### config.mk
export PLATFORM = asap7
export DESIGN_NAME = alu_exec_unit
export DESIGN_NICKNAME = d
export VERILOG_FILES = /design/src/rtl/alu_exec_unit.sv
export SDC_FILE = /design/constraint.sdc
export NUM_CORES = 1
export LEC_CHECK = 0
export BUFFER_PORTS_ARGS = -buffer_cell BUFx2_ASAP7_75t_R
export CAP_MARGIN = 5
export CORE_MARGIN = 1
export CORE_UTILIZATION = 66
export CORNER = TC
export DETAILED_ROUTE_END_ITERATION = 10
export PLACE_DENSITY = 0.88
export SLEW_MARGIN = 20
export SYNTH_ARGS = -nofsm -noshare
export SYNTH_HDL_FRONTEND = slang
export SYNTH_SLANG_ARGS = --single-unit
### constraint.sdc
# times in ps, capacitances in fF
create_clock -name clk -period 765 [get_ports clk]
set_input_delay 153 -clock clk [delete_from_list [all_inputs] [get_ports clk]]
set_output_delay 153 -clock clk [all_outputs]
set_load 10 [all_outputs]
### src/rtl/alu_exec_unit.sv
// alu_exec_unit: multi-cycle integer ALU with valid/ready handshake; iterative sll/srl
// unless ALU_EXEC_BARREL_SHIFT_EN selects a single-cycle barrel shifter.
module alu_exec_unit #(
  parameter int WIDTH   = 32,
  parameter int SHAMT_W = 5
) (
  input  logic               clk,
  input  logic               rst,
  input  logic               in_valid,
  output logic               in_ready,
  input  logic [3:0]         alu_ctrl,
  input  logic [WIDTH-1:0]   op_a,
  input  logic [WIDTH-1:0]   op_b,
  input  logic [SHAMT_W-1:0] shamt,
  output logic               out_valid,
  input  logic               out_ready,
  output logic [WIDTH-1:0]   result,
  output logic               zero,
  output logic               overflow,
  output logic               illegal
);
  typedef enum logic [1:0] {IDLE, SHIFT, DONE} state_t;
  state_t             state_q;
  logic               in_ready_q, out_valid_q, zero_q, ovf_q, ill_q;
  logic [WIDTH-1:0]   res_q;
  logic [WIDTH-1:0]   sum, diff, alu_res;
  logic               alu_ovf, alu_ill, lt;
  assign sum  = op_a + op_b;
  assign diff = op_a - op_b;
  assign lt   = $signed(op_a) < $signed(op_b);
`ifdef ALU_EXEC_BARREL_SHIFT_EN
  logic [WIDTH-1:0] shl, shr;
  assign shl = op_b << shamt;
  assign shr = op_b >> shamt;
`else
  // Shifts load op_b on accept; the SHIFT state walks it one bit per cycle.
  logic [SHAMT_W-1:0] cnt_q;
  logic               dir_q;
  logic               is_shift;
  logic [WIDTH-1:0]   shift_nxt;
  logic [WIDTH-1:0]   shl, shr;
  assign shl       = op_b;
  assign shr       = op_b;
  assign is_shift  = alu_ctrl[3:1] == 3'b010;
  assign shift_nxt = dir_q ? res_q >> 1 : res_q << 1;
`endif
  always_comb begin
    alu_res = '0;
    alu_ovf = 1'b0;
    alu_ill = alu_ctrl[3];
    case (alu_ctrl)
      4'b0000: alu_res = op_a & op_b;
      4'b0001: alu_res = op_a | op_b;
      4'b0010: begin
        alu_res = sum;
        alu_ovf = (op_a[WIDTH-1] == op_b[WIDTH-1]) && (sum[WIDTH-1] != op_a[WIDTH-1]);
      end
      4'b0011: alu_res = op_a ^ op_b;
      4'b0100: alu_res = shl;
      4'b0101: alu_res = shr;
      4'b0110: begin
        alu_res = diff;
        alu_ovf = (op_a[WIDTH-1] != op_b[WIDTH-1]) && (diff[WIDTH-1] != op_a[WIDTH-1]);
      end
      4'b0111: alu_res = {{(WIDTH-1){1'b0}}, lt};
      default: alu_res = '0;
    endcase
  end
  always_ff @(posedge clk) begin
    if (rst) begin
      state_q     <= IDLE;
      in_ready_q  <= 1'b1;
      out_valid_q <= 1'b0;
      res_q       <= '0;
      zero_q      <= 1'b0;
      ovf_q       <= 1'b0;
      ill_q       <= 1'b0;
`ifndef ALU_EXEC_BARREL_SHIFT_EN
      cnt_q       <= '0;
      dir_q       <= 1'b0;
`endif
    end else begin
      case (state_q)
        IDLE: if (in_valid && in_ready_q) begin
          res_q      <= alu_res;
          zero_q     <= alu_res == '0;
          ovf_q      <= alu_ovf;
          ill_q      <= alu_ill;
          in_ready_q <= 1'b0;
`ifndef ALU_EXEC_BARREL_SHIFT_EN
          if (is_shift && shamt != '0) begin
            cnt_q   <= shamt;
            dir_q   <= alu_ctrl[0];
            state_q <= SHIFT;
          end else begin
            state_q     <= DONE;
            out_valid_q <= 1'b1;
          end
`else
          state_q     <= DONE;
          out_valid_q <= 1'b1;
`endif
        end
`ifndef ALU_EXEC_BARREL_SHIFT_EN
        SHIFT: begin
          res_q  <= shift_nxt;
          zero_q <= shift_nxt == '0;
          cnt_q  <= cnt_q - 1'b1;
          if (cnt_q == SHAMT_W'(1)) begin
            state_q     <= DONE;
            out_valid_q <= 1'b1;
          end
        end
`endif
        DONE: if (out_ready) begin
          state_q     <= IDLE;
          out_valid_q <= 1'b0;
          in_ready_q  <= 1'b1;
        end
        default: begin
          state_q     <= IDLE;
          out_valid_q <= 1'b0;
          in_ready_q  <= 1'b1;
        end
      endcase
    end
  end
  assign in_ready  = in_ready_q;
  assign out_valid = out_valid_q;
  assign result    = res_q;
  assign zero      = zero_q;
  assign overflow  = ovf_q;
  assign illegal   = ill_q;
endmodule
; ---- Word level (Yosys, flattened, before mapping)
; Index checks and enable logic that the tools add are counted.
[classes]
n_addsub = 3
n_lt_le_gt_ge = 1
eq_ne = 20
mux = 23
bitwise = 4
reduce_logical = 18
[op_table]
columns = operator, count
row1 = 32-bit case mux with 7 select lines, 1
row2 = 32-bit zero test, 2
row3 = 32-bit 2-to-1 mux, 2
row4 = 32-bit case mux with 2 select lines, 1
row5 = 32-bit adder, 1
row6 = 32-bit bitwise AND, 1
row7 = 32-bit < comparator, 1
row8 = 32-bit OR, 1
row9 = 32-bit subtractor, 1
row10 = 32-bit XOR, 1
row11 = "4-bit by 3-bit == test with 1-bit output, second input constant", 4
row12 = 3-bit AND reduction, 4
row13 = 5-bit 2-to-1 mux, 2
row14 = "2-bit inequality test, second input constant", 5
row15 = 5-bit case mux with 2 select lines, 1
row16 = "4-bit by 2-bit == test with 1-bit output, second input constant", 2
row17 = 2-bit 2-to-1 mux, 4
row18 = 1-bit 2-to-1 mux, 7
row19 = 1-bit case mux with 3 select lines, 2
row20 = 2-bit case mux with 3 select lines, 1
row21 = "5-bit by 1-bit == test with 1-bit output, second input constant", 1
row22 = 5-bit nonzero test, 1
row23 = "5-bit by 1-bit subtractor with 5-bit output, second input constant", 1
row24 = "4-bit by 1-bit == test with 1-bit output, second input constant", 1
row25 = 14 further kinds, 21
[totals]
register_bits = 45
out_inout_bits = 37

; ---- Depth between registers and ports, before layout
[logic_depth]
word_depth = 6
depth_mapped = 15
ltp_nobuf = 15

; ---- Least setup slack after synthesis
; No wires, ideal clock.
[synth_path]
path_kind = input -> register
startpoint = input op_b[0]
endpoint = register zero_q (netlist: zero)
setup_ps = 17.4
arrival_ps = 571.2
required_time_ps = 747.6
path_slack_ps = 176.3
path_stages = 15
cell_sequence = BUFx2 AND2x2 FAx1 AND2x2 AO21x1 XNOR2x2 AO221x1 NOR2x1 OA211x2 AND4x1 AND5x1 AND5x1 AND5x1 AND4x1 OA21x2
[synth_via]
elab_chain_cells = 5
elab_cells_between_ends = 10
[synth_lines]
columns = element, line
row1 = start: declaration, 13  ; input logic [WIDTH-1:0] op_b,
row2 = 32-bit adder (tied with other cells), 28  ; assign sum = op_a + op_b;
row3 = 32-bit case mux with 7 select lines (*), 51  ; case (alu_ctrl)
row4 = 32-bit zero test (*), 86  ; zero_q <= alu_res == '0;
row5 = 1-bit 2-to-1 mux (*), 84  ; IDLE: if (in_valid && in_ready_q) begin
row6 = 1-bit case mux with 2 select lines (*), 83  ; case (state_q)
row7 = end signal: assignment, 75  ; zero_q <= 1'b0;
row8 = end signal: assignment, 86
row9 = end signal: assignment, 107  ; zero_q <= shift_nxt == '0;
row10 = end: declaration, 24  ; logic in_ready_q, out_valid_q, zero_q, ovf_q, ill_q;
; Every way passes the cells marked *; elsewhere a longest branch is shown, timed or not. The select of a mux whose other input is x is not followed.
; A chain may end at the register's enable or synchronous reset.

; ---- Final worst setup path
[layout_path]
startpoint = input alu_ctrl[3]
endpoint = register zero_q (netlist: zero)
[layout_via]
elab_chain_cells = 6
elab_cells_between_ends = 13
[layout_lines]
columns = element, line
row1 = start: declaration, 11  ; input logic [3:0] alu_ctrl,
row2 = 4-bit by 3-bit == test with 1-bit output, 51
row3 = 2-bit OR reduction (no line), --
row4 = 32-bit case mux with 7 select lines (*), 51
row5 = 32-bit zero test (*), 86
row6 = 1-bit 2-to-1 mux (*), 84
row7 = 1-bit case mux with 2 select lines (*), 83
; Marked as above.

==> run_results.csv <==
group,metric,value,unit
status,status,"completed",
synth,ys_warn_count,1,
power,netSwitchingFraction,0.501,
global_route,first_global_vias,10500,
sta,fin_crit,591,ps
sta,period_share,0.772,
sta,relSlewSlack,0.461,
global_route,grt_pass1_wl,5130,microns
synth,async_flop_share,0,
sta,clock_skew,4.42,ps
sta,fmax,1690,MHz
power,powerDensity,4720,nW/um^2
worst_setup_path,worstSetupPathType,"in -> reg",
clock_tree,cts_tree,"built",
finish,multiInputGateArea,104,sq um
clock_tree,clkLatencyLatePin,60,ps
worst_setup_path,crit_arrival,640,ps
drt,routed_via_density,9.16,
synth,synthDistinctLibCells,50,
worst_setup_path,worstSetupStartpointType,"input port",
die,die_area,253,sq um
finish,final_common_cell,"AO21x1",
placement,place_congestion,0.643,
sta,rsz0062_at_grt,"false",
drt,wl_per_cell,2.53,microns
finish,largest_reg_flops,32,
placement,dp_hpwl,2650,microns
worst_setup_path,crit_slowest_cell,"INVx3",
finish,area.sequential,13.1,sq um
clock_tree,post-cts-setup-buffers,0,
worst_setup_path,path_cells,"BUFx2, INVx3, AND3x2, AND2x2, BUFx3, AOI22x1, OA21x2, AND4x1, AND5x1, AND5x1, AND5x1, AND4x1, OA21x2",
clock_tree,cts_made_buffers,5,
worst_hold_path,hold_class,"reg -> reg",
clock_tree,clk_pin_slew,28,ps
drt,route.detailed.drc,0,
clock_tree,cts.sinks,45,
power,p_int,0.317,mW
clock_tree,clock_path_buffers,2,
sta,worst_pin_slew,172,ps
synth,netlist_instances,1178,
finish,n_antenna_cell,0,
sta,hold_violations,0,
clock_tree,cts.htree.levels,2,
drt,final_antenna_net_count,0,
synth,synth-seq-cells,45,
synth,netlist_area,128,sq um
drt,routed_wl,3360,microns
clock_tree,postCtsHoldBufs,0,
global_route,track_usage,0.155,
die,core_area,191,sq um
finish,layout.nets,1307,
power,vdd_drop_max,2.10,mV
placement,port_buffers,113,
synth,synth_area_per_cell,0.109,sq um
power,p_leak,109,nW
power,p_clk_frac,0.062,
drt,num_vias,12200,
sta,setup_violations,0,
finish,area_growth,5.29,%
die,ios,114,
sta,setup_tns,0,ps
sta,slew_viol_final,0,
clock_tree,cts-root-buf,"BUFx4",
worst_setup_path,path_common_cell,"AND5x1",
finish,layout_common_cells,"AO21x1, AND2x2, BUFx2",
finish,fillers,1050,
power,seqPwrFrac,0.224,
synth,netlist.area_leader.share,0.113,
worst_setup_path,crit_fanout,28,
worst_setup_path,max_stage_delay,51,ps
synth,seq_area_frac_synth,0.103,
die,rows,51,
synth,synth_nets,1257,
clock_tree,cts_resized,0,
synth,yosysTopAreaCell,"AO21x1",
power,power_frac_comb,0.713,
global_route,grt_max_degree,41,
power,power.switching,0.318,mW
worst_setup_path,crit_path_end_kind,"flop",
synth,synthFlopType,"DFFHQNx1",
finish,layout-drive-gt1-share,0.441,
flow_run,cap_violations,0,
worst_setup_path,cp.required,815,ps
die,die_y,15.9,microns
drt,dr.first_iter.drc_count,475,
drt,drtPass1Iterations,4,
finish,final_util,0.705,
die,initial_core_util,0.669,
die,die_x,15.9,microns
global_route,gr-total-overflow,0,
synth,synth_area_leaders,"AO21x1, DFFHQNx1, AND2x2, OA21x2, OA211x2",
## cell type report
type / instances / share of cell area
Multi-Input combinational cell: 953 / 0.773
Sequential cell: 45 / 0.0975
Timing Repair Buffer: 123 / 0.0686
Inverter: 100 / 0.0328
Tap cell: 102 / 0.0221
Clock buffer: 5 / 0.00379
Clock inverter: 3 / 0.00195
## worst max-delay path, delay by kind of cell
family,cells,cell delay [ps]
buffers and inverters,3,144
AOI/OAI and AO/OA,3,79
and+or+nand+nor,7,251
## per-layer routing
layer  up-vias  GRT usage  routed length, microns
M4         155     0.0271                     584
M3        1280      0.318                    1610
M1        4422          -                       -
M2        6329      0.369                    1050
M6           2          0                       0
M7           -    0.00160                       3
M5           2     0.0306                     117
## logic make-up (layout without fill, tap and decap cells)
logic type,Yosys count,count (layout),synth area share
compound gates,486,486,0.443
simple gates,380,380,0.270
buf+inv,180,231,0.0831
xor+xnor,46,46,0.0579
flops,45,45,0.103
fa+ha+maj,41,41,0.0432
## worst paths after layout
path	start	endpoint	slack, ps	cells past startpoint
worst min register to register	out_valid$_SDFFE_PP0P_	out_valid$_SDFFE_PP0P_	59	1
worst min-delay path	out_valid$_SDFFE_PP0P_	out_valid$_SDFFE_PP0P_	59	1
worst max-delay path	alu_ctrl[3]	zero$_SDFFE_PP0P_	174	13
worst max register to register	state_q[0]$_SDFFE_PP0P_	zero$_SDFFE_PP0P_	305	11
## Yosys cell counts (all sizes together), types with 6 or more instances
| library cell | instances |
|---|---|
| AO32 | 15 |
| NOR2 | 71 |
| BUF | 80 |
| AND5 | 8 |
| DFFHQN | 45 |
| OR2 | 30 |
| XOR2 | 32 |
| OA21 | 65 |
| OR3 | 16 |
| MAJ | 39 |
| AO21 | 166 |
| OAI21 | 21 |
| AOI211 | 15 |
| AND2 | 128 |
| AOI22 | 9 |
| OA211 | 54 |
| AND3 | 48 |
| AO22 | 17 |
| OA22 | 10 |
| AND4 | 22 |
| AO221 | 30 |
| INV | 100 |
| AOI221 | 6 |
| XNOR2 | 14 |
| OA222 | 14 |
| NAND2 | 43 |
| AOI21 | 38 |
## power groups by stage
stage	registers, mW	logic (mW)	clock network, mW
detailed placement	0.145	0.442	0
finish	0.143	0.453	0.0396
floorplan	0.136	0.393	0
CTS	0.141	0.444	0.0391
global placement	0.145	0.439	0
global route	0.144	0.465	0.0410
## per-stage QoR
step	cell area (sq um)	std cells	power (mW)	setup WS [ps]	hold slack [ps]
floorplan	128	1178	0.528	176	56.3
global placement	134	1321	0.583	120	58.8
detailed placement	134	1321	0.587	115	58.6
CTS	134	1329	0.624	181	59.1
global route	135	1331	0.649	166	61.5
finish	135	1331	0.635	174	58.9
No activity file was read; power rests on OpenSTA's default activity.
